Note: the PDK is modified. The flow below ran on IHP SG13G2 with a modified .lib file, in which the cells' delays, pin capacitances and power were randomly rescaled. The results are therefore not those of the original IHP SG13G2. The other PDK files (.lef, .gds, wire RC) are unchanged.

### config.mk
export PLATFORM = ihp-sg13g2
export DESIGN_NAME = scrambler_am_scheduler
export DESIGN_NICKNAME = d
export VERILOG_FILES = /design/src/rtl/scrambler_am_scheduler.sv
export SDC_FILE = /design/constraint.sdc
export NUM_CORES = 1
export LEC_CHECK = 0
export BUFFER_PORTS_ARGS = -buffer_cell sg13g2_buf_2
export CAP_MARGIN = 20
export CORE_UTILIZATION = 30
export DETAILED_ROUTE_END_ITERATION = 10
export LIB_FILES = /design/modified/sg13g2_stdcell_typ_1p20V_25C.lib
export PLACE_DENSITY = 0.56
export SLEW_MARGIN = 25
export SYNTH_ARGS = -nofsm -noshare
export SYNTH_HDL_FRONTEND = slang
export SYNTH_SLANG_ARGS = --single-unit
### constraint.sdc
create_clock -name i_clock -period 1.76 [get_ports i_clock]
set_input_delay 0 -clock i_clock [delete_from_list [all_inputs] [get_ports i_clock]]
set_output_delay 0 -clock i_clock [all_outputs]
set_load 0.02 [all_outputs]
### src/rtl/scrambler_am_scheduler.sv
// Transmit slot scheduler: splits each AM period into a marker window and a data
// window, steering the scrambler, encoder handshake and AM inserter per slot.
module scrambler_am_scheduler #(
  parameter int AM_PERIOD  = 16384,
  parameter int N_AM_SLOTS = 20,
  parameter int NB_CNT     = 14,
  parameter int NB_AM_IDX  = 5
) (
  input  logic                 i_clock,
  input  logic                 i_reset,
  input  logic                 i_enable,
  input  logic                 i_slot,
  input  logic                 i_cfg_bypass,
  input  logic                 i_cfg_am_en,
  output logic                 o_scr_enable,
  output logic                 o_scr_bypass,
  output logic                 o_ready,
  output logic                 o_am_insert,
  output logic [NB_AM_IDX-1:0] o_am_index,
  output logic                 o_period_start
);

  typedef enum logic [1:0] {IDLE, AM_WIN, DATA} state_t;

  localparam logic [NB_CNT-1:0] CNT_LAST = NB_CNT'(AM_PERIOD - 1);
  localparam logic [NB_CNT-1:0] AM_LAST  = NB_CNT'(N_AM_SLOTS - 1);
  localparam logic [NB_CNT-1:0] CNT_ONE  = NB_CNT'(1);

  state_t              state_q, state_d;
  logic [NB_CNT-1:0]   cnt_q, cnt_d;
  logic                bypass_lat_q, bypass_lat_d;
  logic                am_en_lat_q, am_en_lat_d;

  always_ff @(posedge i_clock) begin
    if (i_reset) begin
      state_q      <= IDLE;
      cnt_q        <= '0;
      bypass_lat_q <= 1'b0;
      am_en_lat_q  <= 1'b0;
    end else begin
      state_q      <= state_d;
      cnt_q        <= cnt_d;
      bypass_lat_q <= bypass_lat_d;
      am_en_lat_q  <= am_en_lat_d;
    end
  end

  always_comb begin
    state_d      = state_q;
    cnt_d        = cnt_q;
    bypass_lat_d = bypass_lat_q;
    am_en_lat_d  = am_en_lat_q;
    case (state_q)
      IDLE: begin
        if (i_enable) begin
          bypass_lat_d = i_cfg_bypass;
          am_en_lat_d  = i_cfg_am_en;
          cnt_d        = '0;
          state_d      = i_cfg_am_en ? AM_WIN : DATA;
        end
      end
      AM_WIN: begin
        if (!i_enable) begin
          state_d = IDLE;
          cnt_d   = '0;
        end else if (i_slot) begin
          if (cnt_q == AM_LAST) state_d = DATA;
          cnt_d = cnt_q + CNT_ONE;
        end
      end
      DATA: begin
        if (!i_enable) begin
          state_d = IDLE;
          cnt_d   = '0;
        end else if (i_slot) begin
          // Period wrap is the only point where software config takes effect
          if (cnt_q == CNT_LAST) begin
            cnt_d        = '0;
            bypass_lat_d = i_cfg_bypass;
            am_en_lat_d  = i_cfg_am_en;
            state_d      = i_cfg_am_en ? AM_WIN : DATA;
          end else begin
            cnt_d = cnt_q + CNT_ONE;
          end
        end
      end
      default: begin
        state_d = IDLE;
        cnt_d   = '0;
      end
    endcase
  end

  // Outputs are forced low while reset is asserted, regardless of register contents
  always_comb begin
    o_scr_enable   = 1'b0;
    o_scr_bypass   = 1'b0;
    o_ready        = 1'b0;
    o_am_insert    = 1'b0;
    o_am_index     = '0;
    o_period_start = 1'b0;
    if (!i_reset) begin
      o_scr_enable   = i_slot && (state_q != IDLE);
      o_scr_bypass   = (state_q == AM_WIN) || (bypass_lat_q && (state_q == DATA));
      o_ready        = i_slot && (state_q == DATA);
      o_am_insert    = i_slot && (state_q == AM_WIN);
      o_am_index     = (state_q == AM_WIN) ? cnt_q[NB_AM_IDX-1:0] : '0;
      o_period_start = i_slot && (cnt_q == '0) && (state_q != IDLE);
    end
  end

endmodule
### ihp-sg13g2_excerpts/config.mk
# From ihp-sg13g2/config.mk (excerpt)
# The design's config.mk overrides what is set with ?=.
export DONT_USE_CELLS += \
sg13g2_lgcp_1 \
sg13g2_sighold \
sg13g2_slgcp_1 \
sg13g2_dfrbp_2
export IO_PLACER_V ?= Metal2
export IO_PLACER_H ?= Metal3
export MIN_ROUTING_LAYER    ?= Metal2
export MAX_ROUTING_LAYER    ?= Metal5
### ihp-sg13g2_excerpts/tech.lef
# From ihp-sg13g2/lef/sg13g2_tech.lef (excerpt)
LAYER Metal1
  TYPE ROUTING ;
  DIRECTION HORIZONTAL ;
  PITCH 0.42 ;
  WIDTH 0.16 ;
END Metal1
LAYER Metal2
  TYPE ROUTING ;
  DIRECTION VERTICAL ;
  PITCH 0.48 ;
  WIDTH 0.20 ;
END Metal2
LAYER Metal3
  TYPE ROUTING ;
  DIRECTION HORIZONTAL ;
  PITCH 0.42 ;
  WIDTH 0.20 ;
END Metal3
LAYER Metal4
  TYPE ROUTING ;
  DIRECTION VERTICAL ;
  PITCH 0.48 ;
  WIDTH 0.20 ;
END Metal4
LAYER Metal5
  TYPE ROUTING ;
  DIRECTION HORIZONTAL ;
  PITCH 0.42 ;
  WIDTH 0.20 ;
END Metal5
# From ihp-sg13g2/lef/sg13g2_stdcell.lef (excerpt)
SITE CoreSite
  CLASS CORE ;
  SIZE 0.48 BY 3.78 ;
END CoreSite
### ihp-sg13g2_excerpts/setRC.tcl
# From ihp-sg13g2/setRC.tcl (excerpt)
# Resistance in kohm and capacitance in pF, per um of wire. Final timing uses extracted values instead.
set_layer_rc -layer Metal2 -resistance 2.53519E-03 -capacitance 1.69121E-04
set_layer_rc -layer Metal3 -resistance 1.54329E-03 -capacitance 1.82832E-04
set_layer_rc -layer Metal4 -resistance 6.31424E-04 -capacitance 1.66454E-04
set_layer_rc -layer Metal5 -resistance 6.84051E-04 -capacitance 8.57431E-05
set_wire_rc -signal -resistance 2.07259E-03 -capacitance 1.73072E-04
set_wire_rc -clock -resistance 2.48603E-03 -capacitance 1.44812E-04
### ihp-sg13g2_excerpts/modified/cells.lib
/* modified .lib: these are not the original PDK's values */
/* Excerpt of the modified library that the flow read. It holds, for a selection of cell families,
   the type with the most instances after synthesis. It also covers part of the worst setup path
   after layout. Delay tables are given for some arcs of that path, cut to the rows and columns near
   its slews and loads. The other tables are samples, cut to their first index points. Everything
   else is left out. */
/* /design/modified/sg13g2_stdcell_typ_1p20V_25C.lib (modified) */
library (sg13g2_stdcell_typ_1p20V_25C) {
  delay_model : table_lookup;
  capacitive_load_unit (1,pf);
  leakage_power_unit : "1pW";
  time_unit : "1ns";
  voltage_unit : "1V";
  input_threshold_pct_fall : 50;
  input_threshold_pct_rise : 50;
  nom_voltage : 1.2;
  output_threshold_pct_fall : 50;
  output_threshold_pct_rise : 50;
  slew_lower_threshold_pct_fall : 20;
  slew_lower_threshold_pct_rise : 20;
  slew_upper_threshold_pct_fall : 80;
  slew_upper_threshold_pct_rise : 80;
  power_lut_template (POWER_7x7ds1) {
    variable_1 : input_transition_time;
    variable_2 : total_output_net_capacitance;
  }
  lu_table_template (TIMING_DELAY_7x7ds1) {
    variable_1 : input_net_transition;
    variable_2 : total_output_net_capacitance;
  }
  power_lut_template (passive_POWER_7x1ds1) {
    variable_1 : input_transition_time;
  }
  cell (sg13g2_a21oi_1) {
    area : 9.072;
    cell_leakage_power : 186.598;
    pin (Y) {
      direction : "output";
      function : "!((A1*A2)+B1)";
      max_capacitance : 0.3;
    }
    pin (A1) {
      direction : "input";
      capacitance : 0.00268239;
      rise_capacitance : 0.00265747;
      fall_capacitance : 0.00270731;
    }
    pin (A2) {
      direction : "input";
      capacitance : 0.00271405;
      rise_capacitance : 0.00275528;
      fall_capacitance : 0.00267281;
    }
    pin (B1) {
      direction : "input";
      capacitance : 0.00256168;
      rise_capacitance : 0.00262443;
      fall_capacitance : 0.00249893;
    }
  }
  cell (sg13g2_a21oi_2) {
    area : 14.5152;
    pin (Y) {
      direction : "output";
      function : "!((A1*A2)+B1)";
      max_capacitance : 0.6;
      timing () {
        related_pin : "A1";
        timing_sense : negative_unate;
        timing_type : combinational;
        cell_fall (TIMING_DELAY_7x7ds1) {
          index_1 ("0.0186, 0.0966");
          index_2 ("0.001, 0.0468");
          values ( \
            "0.0375383, 0.138974", \
            "0.0662729, 0.182686" \
          );
        }
      }
    }
    pin (A1) {
      direction : "input";
      capacitance : 0.00517361;
      rise_capacitance : 0.00512472;
      fall_capacitance : 0.00522248;
    }
    pin (A2) {
      direction : "input";
      capacitance : 0.00541145;
      rise_capacitance : 0.00549251;
      fall_capacitance : 0.00533039;
    }
    pin (B1) {
      direction : "input";
      capacitance : 0.0050197;
      rise_capacitance : 0.00514567;
      fall_capacitance : 0.00489372;
    }
  }
  cell (sg13g2_and2_1) {
    area : 9.072;
    cell_leakage_power : 189.902;
    pin (X) {
      direction : "output";
      function : "(A*B)";
      max_capacitance : 0.3;
      timing () {
        related_pin : "A";
        timing_sense : positive_unate;
        timing_type : combinational;
        cell_rise (TIMING_DELAY_7x7ds1) {
          index_1 ("0.0186, 0.0966");
          index_2 ("0.001, 0.0234, 0.039");
          values ( \
            "0.0570158, 0.116171, 0.153755", \
            "0.084699, 0.144691, 0.18221" \
          );
        }
      }
    }
    pin (A) {
      direction : "input";
      capacitance : 0.00195777;
      rise_capacitance : 0.00195916;
      fall_capacitance : 0.00195637;
    }
    pin (B) {
      direction : "input";
      capacitance : 0.00195281;
      rise_capacitance : 0.00199391;
      fall_capacitance : 0.00191171;
    }
  }
  cell (sg13g2_buf_1) {
    area : 7.2576;
    cell_leakage_power : 99.2853;
    pin (X) {
      direction : "output";
      function : "A";
      max_capacitance : 0.3;
      timing () {
        related_pin : "A";
        timing_sense : positive_unate;
        timing_type : combinational;
        cell_fall (TIMING_DELAY_7x7ds1) {
          index_1 ("0.0186, 0.0966");
          index_2 ("0.001, 0.0234, 0.039");
          values ( \
            "0.0284571, 0.0582611, 0.077098", \
            "0.0461599, 0.0767534, 0.0956259" \
          );
        }
      }
    }
    pin (A) {
      direction : "input";
      capacitance : 0.00194652;
      rise_capacitance : 0.00197175;
      fall_capacitance : 0.00192128;
    }
  }
  cell (sg13g2_dfrbpq_1) {
    area : 48.9888;
    cell_leakage_power : 454.359;
    pin (Q) {
      direction : "output";
      function : "IQ";
      max_capacitance : 0.3;
      timing () {
        related_pin : "CLK";
        timing_sense : non_unate;
        timing_type : rising_edge;
        cell_fall (TIMING_DELAY_7x7ds1) {
          index_1 ("0.0186, 0.0966, 0.174");
          index_2 ("0.001, 0.0234, 0.039");
          values ( \
            "0.0879424, 0.119197, 0.138927", \
            "0.10938, 0.140706, 0.160514", \
            "0.123791, 0.155101, 0.174887" \
          );
        }
      }
    }
    pin (CLK) {
      direction : "input";
      capacitance : 0.00265889;
      rise_capacitance : 0.00285058;
      fall_capacitance : 0.00243526;
      internal_power () {
        rise_power (passive_POWER_7x1ds1) {
          index_1 ("0.0186, 0.0966");
          values ( \
            "0.00651761, 0.00628969" \
          );
        }
      }
    }
    pin (D) {
      direction : "input";
      capacitance : 0.00136284;
      rise_capacitance : 0.00135315;
      fall_capacitance : 0.00137253;
    }
    pin (RESET_B) {
      direction : "input";
      capacitance : 0.00488319;
      rise_capacitance : 0.00489273;
      fall_capacitance : 0.00487524;
    }
    ff (IQ,IQN) {
      clear : "RESET_B'";
      clocked_on : "CLK";
      next_state : "D";
    }
  }
  cell (sg13g2_inv_1) {
    area : 5.4432;
    cell_leakage_power : 100.175;
    pin (Y) {
      direction : "output";
      function : "!(A)";
      max_capacitance : 0.3;
      timing () {
        related_pin : "A";
        timing_sense : negative_unate;
        timing_type : combinational;
        cell_rise (TIMING_DELAY_7x7ds1) {
          index_1 ("0.0186, 0.0966, 0.174");
          index_2 ("0.001, 0.0234");
          values ( \
            "0.0129558, 0.053485", \
            "0.025095, 0.0802488", \
            "0.0311594, 0.101449" \
          );
        }
      }
    }
    pin (A) {
      direction : "input";
      capacitance : 0.00186384;
      rise_capacitance : 0.00189748;
      fall_capacitance : 0.00183021;
    }
  }
  cell (sg13g2_nand3_1) {
    area : 9.072;
    pin (Y) {
      direction : "output";
      function : "!(A*B*C)";
      max_capacitance : 0.3;
      timing () {
        related_pin : "B";
        timing_sense : negative_unate;
        timing_type : combinational;
        cell_fall (TIMING_DELAY_7x7ds1) {
          index_1 ("0.174, 0.3294");
          index_2 ("0.001, 0.0234");
          values ( \
            "0.0684702, 0.180774", \
            "0.0848748, 0.219054" \
          );
        }
      }
    }
    pin (A) {
      direction : "input";
      capacitance : 0.00287977;
      rise_capacitance : 0.00291574;
      fall_capacitance : 0.0028438;
    }
    pin (B) {
      direction : "input";
      capacitance : 0.00300949;
      rise_capacitance : 0.00311491;
      fall_capacitance : 0.00290407;
    }
    pin (C) {
      direction : "input";
      capacitance : 0.00297917;
      rise_capacitance : 0.00310025;
      fall_capacitance : 0.00285809;
    }
  }
  cell (sg13g2_nand4_1) {
    area : 10.8864;
    cell_leakage_power : 78.7517;
    pin (Y) {
      direction : "output";
      function : "!(A*B*C*D)";
      max_capacitance : 0.3;
    }
    pin (A) {
      direction : "input";
      capacitance : 0.00287103;
      rise_capacitance : 0.00290247;
      fall_capacitance : 0.00283958;
    }
    pin (B) {
      direction : "input";
      capacitance : 0.00301034;
      rise_capacitance : 0.00310698;
      fall_capacitance : 0.00291369;
    }
    pin (C) {
      direction : "input";
      capacitance : 0.00302907;
      rise_capacitance : 0.00313842;
      fall_capacitance : 0.00291972;
    }
    pin (D) {
      direction : "input";
      capacitance : 0.00299934;
      rise_capacitance : 0.00312127;
      fall_capacitance : 0.00287742;
    }
  }
  cell (sg13g2_nor2_1) {
    area : 7.2576;
    cell_leakage_power : 97.8497;
    pin (Y) {
      direction : "output";
      function : "!(A+B)";
      max_capacitance : 0.3;
      internal_power () {
        related_pin : "B";
        rise_power (POWER_7x7ds1) {
          index_1 ("0.0186, 0.0966, 0.174");
          index_2 ("0.001, 0.0234");
          values ( \
            "0.00212556, 0.00252312", \
            "0.00204618, 0.0022821", \
            "0.00219281, 0.00226105" \
          );
        }
      }
    }
    pin (A) {
      direction : "input";
      capacitance : 0.0022501;
      rise_capacitance : 0.00222901;
      fall_capacitance : 0.00227119;
    }
    pin (B) {
      direction : "input";
      capacitance : 0.0021601;
      rise_capacitance : 0.00221465;
      fall_capacitance : 0.00210555;
    }
  }
  cell (sg13g2_nor2b_2) {
    area : 12.7008;
    pin (Y) {
      direction : "output";
      function : "!(A+!B_N)";
      max_capacitance : 0.6;
      timing () {
        related_pin : "B_N";
        timing_sense : positive_unate;
        timing_type : combinational;
        cell_fall (TIMING_DELAY_7x7ds1) {
          index_1 ("0.0186, 0.0966, 0.174");
          index_2 ("0.001, 0.0468");
          values ( \
            "0.0497352, 0.0921417", \
            "0.0758564, 0.119008", \
            "0.0933522, 0.137495" \
          );
        }
      }
    }
    pin (A) {
      direction : "input";
      capacitance : 0.00419702;
      rise_capacitance : 0.00431271;
      fall_capacitance : 0.00408134;
    }
    pin (B_N) {
      direction : "input";
      capacitance : 0.00198355;
      rise_capacitance : 0.00201651;
      fall_capacitance : 0.00195058;
    }
  }
  cell (sg13g2_o21ai_1) {
    area : 9.072;
    cell_leakage_power : 150.702;
    pin (Y) {
      direction : "output";
      function : "!((A1+A2)*B1)";
      max_capacitance : 0.3;
      timing () {
        related_pin : "A2";
        timing_sense : negative_unate;
        timing_type : combinational;
        cell_rise (TIMING_DELAY_7x7ds1) {
          index_1 ("0.0966, 0.174");
          index_2 ("0.001, 0.0234");
          values ( \
            "0.06856, 0.196554", \
            "0.0846628, 0.2237" \
          );
        }
      }
    }
    pin (A1) {
      direction : "input";
      capacitance : 0.00340527;
      rise_capacitance : 0.00349882;
      fall_capacitance : 0.00331171;
    }
    pin (A2) {
      direction : "input";
      capacitance : 0.00337401;
      rise_capacitance : 0.00356282;
      fall_capacitance : 0.0031852;
    }
    pin (B1) {
      direction : "input";
      capacitance : 0.00324173;
      rise_capacitance : 0.00333262;
      fall_capacitance : 0.00315084;
    }
  }
  cell (sg13g2_or3_1) {
    area : 12.7008;
    cell_leakage_power : 175.569;
    pin (X) {
      direction : "output";
      function : "(A+B+C)";
      max_capacitance : 0.3;
      timing () {
        related_pin : "A";
        timing_sense : positive_unate;
        timing_type : combinational;
        cell_rise (TIMING_DELAY_7x7ds1) {
          index_1 ("0.0186, 0.0966");
          index_2 ("0.001, 0.0234, 0.039");
          values ( \
            "0.035506, 0.0727084, 0.0967489", \
            "0.0579931, 0.0954124, 0.119431" \
          );
        }
      }
    }
    pin (A) {
      direction : "input";
      capacitance : 0.00236075;
      rise_capacitance : 0.00237038;
      fall_capacitance : 0.00235113;
    }
    pin (B) {
      direction : "input";
      capacitance : 0.00230014;
      rise_capacitance : 0.00233359;
      fall_capacitance : 0.0022667;
    }
    pin (C) {
      direction : "input";
      capacitance : 0.0021868;
      rise_capacitance : 0.00227444;
      fall_capacitance : 0.00209917;
    }
  }
  cell (sg13g2_tiehi) {
    area : 7.2576;
    cell_leakage_power : 53.4208;
    pin (L_HI) {
      direction : "output";
      function : "1";
    }
  }
  cell (sg13g2_xor2_1) {
    area : 14.5152;
    cell_leakage_power : 253.199;
    pin (X) {
      direction : "output";
      function : "(A^B)";
      max_capacitance : 0.3;
      timing () {
        related_pin : "A";
        timing_sense : non_unate;
        timing_type : combinational;
        cell_rise (TIMING_DELAY_7x7ds1) {
          index_1 ("0.0186, 0.0966, 0.174");
          index_2 ("0.001, 0.0234");
          values ( \
            "0.0328867, 0.106774", \
            "0.0489102, 0.12531", \
            "0.058716, 0.140913" \
          );
        }
      }
      internal_power () {
        related_pin : "B";
        rise_power (POWER_7x7ds1) {
          index_1 ("0.0186, 0.0966, 0.174");
          index_2 ("0.001, 0.0234, 0.039");
          values ( \
            "0.00400764, 0.0037715, 0.00364941", \
            "0.00361461, 0.00358331, 0.00350443", \
            "0.00352683, 0.00353878, 0.00348089" \
          );
        }
      }
    }
    pin (A) {
      direction : "input";
      capacitance : 0.00494093;
      rise_capacitance : 0.00499974;
      fall_capacitance : 0.00488212;
    }
    pin (B) {
      direction : "input";
      capacitance : 0.00441662;
      rise_capacitance : 0.00448642;
      fall_capacitance : 0.00434683;
    }
  }
}
The following results are with the modified .lib, not the original.
# == After elaboration in Yosys (flattened, before gate mapping) ==
# Cells that the tools add are included.
# totals
regBits,17
latch_bits,0
ramBits,0
rom_bits,0
in_bits,6
elab_cells,58
mem_count,0
# classes
addsub,1
multipliers,0
n_div,0
magnitude_cmp,0
n_eq_ne,12
shifts,0
mux,28
bitwise_logic,0
n_reduce_logical,14
# ops
operator,n
$mux 14,6
$pmux 14 s3,1
$mux 2,8
$add 14x1->14 const B,1
$eq 14x14->1 const B,1
$eq 14x5->1 const B,1
$logic_not 14->1,1
$ne 3x3->1 const B,4
$mux 5,2
$reduce_and 5->1,2
$mux 1,9
$ne 2x2->1 const B,4
$logic_and 1x1->1,6
$pmux 2 s3,1
$reduce_bool 2->1,2
$reduce_and 3->1,1
$eq 2x1->1 const B,1
$eq 2x2->1 const B,1
$logic_not 2->1,1
$pmux 1 s2,1
$logic_or 1x1->1,1

# == Longest topological paths before layout ==
# depth
ltp_word,5
depth_mapped,7
depth_no_buf,5

# == Worst setup path after synthesis ==
# Ideal clock, no wire load.
# synth_path
path_type,register to register
startpoint,register state_q[0]
endpoint,register cnt_q[6]
arrival_ns,0.592
setup_slack_ns,1.098
path_stages_with_launch,6
path_buffers,0
period_less_slack_ns,0.662
cell_sequence,dfrbpq_1 nor2b_2 a21oi_2 nand3_1 o21ai_1 a21oi_2
# synth_between
elab_chain_cells,3
# synth_lines
element,line,source
from (decl),29,"state_t state_q, state_d;"
from (signal assigned),41,state_q <= state_d;
"$eq 2x2->1, or another cell as far along",53,case (state_q)
$ne 3x3->1 (no line) / $ne 2x2->1 (equally long branches),--,
$reduce_and 3->1 (no line),--,
to (signal assigned),42,cnt_q <= cnt_d;
to (decl),30,"logic [NB_CNT-1:0] cnt_q, cnt_d;"
# Parallel ways exist; a longest one is shown, timed or not.
# A chain may end at the register's enable or synchronous reset.

# == Worst setup path in the final report ==
# layout_path
startpoint,register state_q[0]
endpoint,register cnt_q[8]
# Same word-level chain as after synthesis.

# == The excerpt's cells in the synthesized netlist ==
# synth_cell_usage
cell_type,n,area_um2
nor2_1,22,159.7
dfrbpq_1,17,832.8
xor2_1,11,159.7
and2_1,11,99.8
nand4_1,8,87.1
nand3_1,7,63.5
a21oi_1,5,45.4
o21ai_1,5,45.4
a21oi_2,4,58.1
or3_1,4,50.8
nor2b_2,3,38.1
buf_1,3,21.8
inv_1,3,16.3
tiehi,1,7.3
types not in the excerpt (15),33,380.9
total,137,2066.5

# == Slew, load and delay along the final worst setup path ==
# Loads are pin plus wire capacitance. Wire resistance can move a delay away from a plain table lookup.
# layout_path_start
path_type,register to register
launch_clk_at_ns,0.0931
# layout_arcs
cell_type,pins,edges,wire_delay_in_ns,input_slew_ns,load_pF,arc_delay_ns,out_arrival_ns
dfrbpq_1,CLK->Q,rise->fall,0.0000,0.0216,0.0171,0.1111,0.2042
buf_1,A->X,fall->fall,0.0002,0.0344,0.0193,0.0564,0.2607
nor2b_2,B_N->Y,fall->fall,0.0003,0.0368,0.0198,0.0733,0.3342
a21oi_2,A1->Y,fall->rise,0.0002,0.0332,0.0356,0.1567,0.4912
nand3_1,B->Y,rise->fall,0.0007,0.1749,0.0197,0.1624,0.6544
o21ai_1,A2->Y,fall->rise,0.0001,0.1425,0.0070,0.1144,0.7688
a21oi_2,A1->Y,rise->fall,0.0001,0.0916,0.0020,0.0668,0.8357
# layout_path_end
arrival_ns,0.8357
required_time_ns,1.7840
setup_slack_ns,0.9483

The following results are with the modified .lib, not the original.
==> run metrics <==
CP Data Arrival Time=840 ps; worst path bufs/invs=1; hpwl dp=3000 um; total negative slack=0 ps; grt total ovfl=0; Synth Warn #=1; outcome=complete, no violations; Buffers on Ports=15; sw frac=23.6%; Worst VDD drop=1.17 mV; # fillers=451; area grow syn2layout=14.7%; Rows=21; Max Slew Vio Count=0; max-cap violations=0; CP peak stage delay=160 ps; share of the synthesized area in the top cell type=40.3%; register area share after synthesis=40.3%; Clock transition at path regs=20 ps; setup bufs post-CTS=0; Top delay family on crit path=compound AO/OA/AOI/OAI gates; CTS sink count=17; tap cells=0; post-cts resize count=0; leak pwr=0.248 uW; dominant cell type by area after synthesis=dfrbpq_1; I/O Pins=16; Sw Pwr=143 uW; CTS H-tree lvls=2; Setup CP Type=flip-flop to flip-flop; Netlist cell types=29; Longest Clk Path Bufs=2; die area=13900 um^2; first-pass GRT wire length=6190 um; DR WL Metal3=1730 um; Seq cells post-synth=17; worst setup margin=948 ps; Core ar.=6550 um^2; Metal4 WL=34 um; Layout Skew=1.76 ps; Post-Route WL=3700 um; pins over their fanout limit=0; Tot GR Track Use=3.93%; crit start category=flip-flop; CTS root buf=buf_4; Logic pwr share=11.1%; vias per inst=5.71; power per cell area=256 nW/um^2; Fin. Hold Viols=0; dominant cells by area after synthesis=dfrbpq_1, nor2_1, xor2_1; diodes inserted=0; CP max-delay cell=a21oi_2; Via Count=1000; largest net degree at the start of global routing=9; fin crit period=812 ps; DRC=0; worst-margin pin slew=188 ps; CP Capture Type=flip-flop; Setup WS pre-CTS=962 ps; P_int=463 uW; Die H=118 um; Rel. slew slack=92.5%; Hold Crit Class=input pin to flip-flop; hold_buf cts=0; CTS tree=done; Netlist Area Pre-Place=2070 um^2; Clk pwr share=36.5%; Initial DRC Count=49; post-layout net count=180; highest clock rate=1230 MHz; number of routed nets with antenna violations=0; worst endpoint required time=1780 ps; endpoints failing setup=0; Metal2 WL=1930 um; RSZ-0062 raised after global routing=false; number of optimization iterations in the first detailed-route pass=4; share of layout cells above drive strength 1=18.3%; Tcrit/Tclk final=46.1%; Initial Utilization=31.5%; vias in the first global route=1057; antenna violations before repair=0; Seq pwr share=52.4%; Final Instance Area=2370 um^2; Skew-Pair Late Insertion Delay=90 ps; GPL Wtd Cong=0.466; critical-path maximum fanout=8; cell mode on critical path=a21oi_2; syn_area_per_cell=15.1 um^2; crit-path cells=buf_1, nor2b_2, a21oi_2, nand3_1, o21ai_1, a21oi_2; Post-synth top flop=dfrbpq_1; Inserted Clock Buffers=5; die width=118 um; wire per inst=21.1 um; Post-Place Cell Area=2260 um^2; Post-Synthesis Cells=137; Pwr Total=607 uW
[path summary, 6_finish.rpt]
check	startpoint	to	slack [ps]	cells after the start
worst max-delay path	state_q[0]$_SDFFE_PP0P_	cnt_q[8]$_SDFFE_PP0P_	950	6
worst min-delay path	i_cfg_bypass	bypass_lat_q$_SDFFE_PP0P_	20	3
worst max register to register	state_q[0]$_SDFFE_PP0P_	cnt_q[8]$_SDFFE_PP0P_	950	6
worst min register to register	cnt_q[13]$_SDFFE_PP0P_	cnt_q[13]$_SDFFE_PP0P_	190	2
[cells by family after synthesis]
logic type / synth area share (%)
flops: 40.3
compound gates: 9.48
xor+xnor: 8.43
buf+inv: 5.62
other cells: 0.351
simple gates: 35.8
[cell usage in the layout, fill, tap and decap left out, types with 7 or more instances in the layout]
master	instances
nor2_1	22
dfrbpq_1	17
tiehi	17
buf_2	15
and2_1	11
xor2_1	11
nand2_1	8
nand4_1	8
buf_4	8
nand3_1	7
[per-layer routing]
layer	vias to the layer above	part of all wire (%)	GRT usage (%)
Metal1	541	-	-
Metal2	447	52	9.36
Metal5	-	0	0
Metal3	12	47	6.68
Metal4	0	0.92	0
[registers in the layout (all words and copies together), names as in the netlist]
name          cells
cnt_q            14
state_q           2
bypass_lat_q      1
[worst reg2reg max path: cells and delay by family, from the launching register on]
kind	cells	stage delay, ps
DFF	1	110
and+or+nand+nor	2	230
AOI/OAI and AO/OA	3	340
buffers and inverters	1	60
[power groups by stage]
stage               Sequential (uW)  Clock (uW)  Combinational [uW]
global placement                320           0                64.8
detailed placement              320           0                66.0
floorplan                       319           0                52.9
global route                    319         248                75.4
finish                          318         222                67.1
CTS                             318         227                66.5
[final cells by class]
class / instances / area, um^2 / area share (%)
Multi-Input combinational cell: 110 / 1110 / 46.8
Clock buffer: 8 / 116 / 4.90
Inverter: 3 / 16.3 / 0.689
Tie cell: 17 / 123 / 5.20
Timing Repair Buffer: 20 / 172 / 7.27
Sequential cell: 17 / 833 / 35.1
[cells in the mapped netlist, types with 2 or more instances]
library cell   n
and3_1         2
buf_1          3
inv_1          3
xor2_1        11
or3_1          4
nand2b_1       4
a22oi_1        3
and2_1        11
nor3_1         3
nor2b_2        3
a21oi_1        5
nand4_1        8
a21oi_2        4
dfrbpq_1      17
o21ai_1        5
nor4_1         4
nor2_1        22
nand3_1        7
nand2_1        8
[stage by stage]
step / util [%] / instances / hold WS (ps)
2_1_floorplan: - / 153 / 77.8
3_3_place_gp: 34.4 / 167 / 118
3_5_place_dp: 34.4 / 167 / 121
4_1_cts: 36.2 / 175 / 20.8
5_1_grt: 36.2 / 175 / 28.0
6_report: 36.2 / 175 / 22.0
Note: power is estimated with default switching activity, not from simulation.
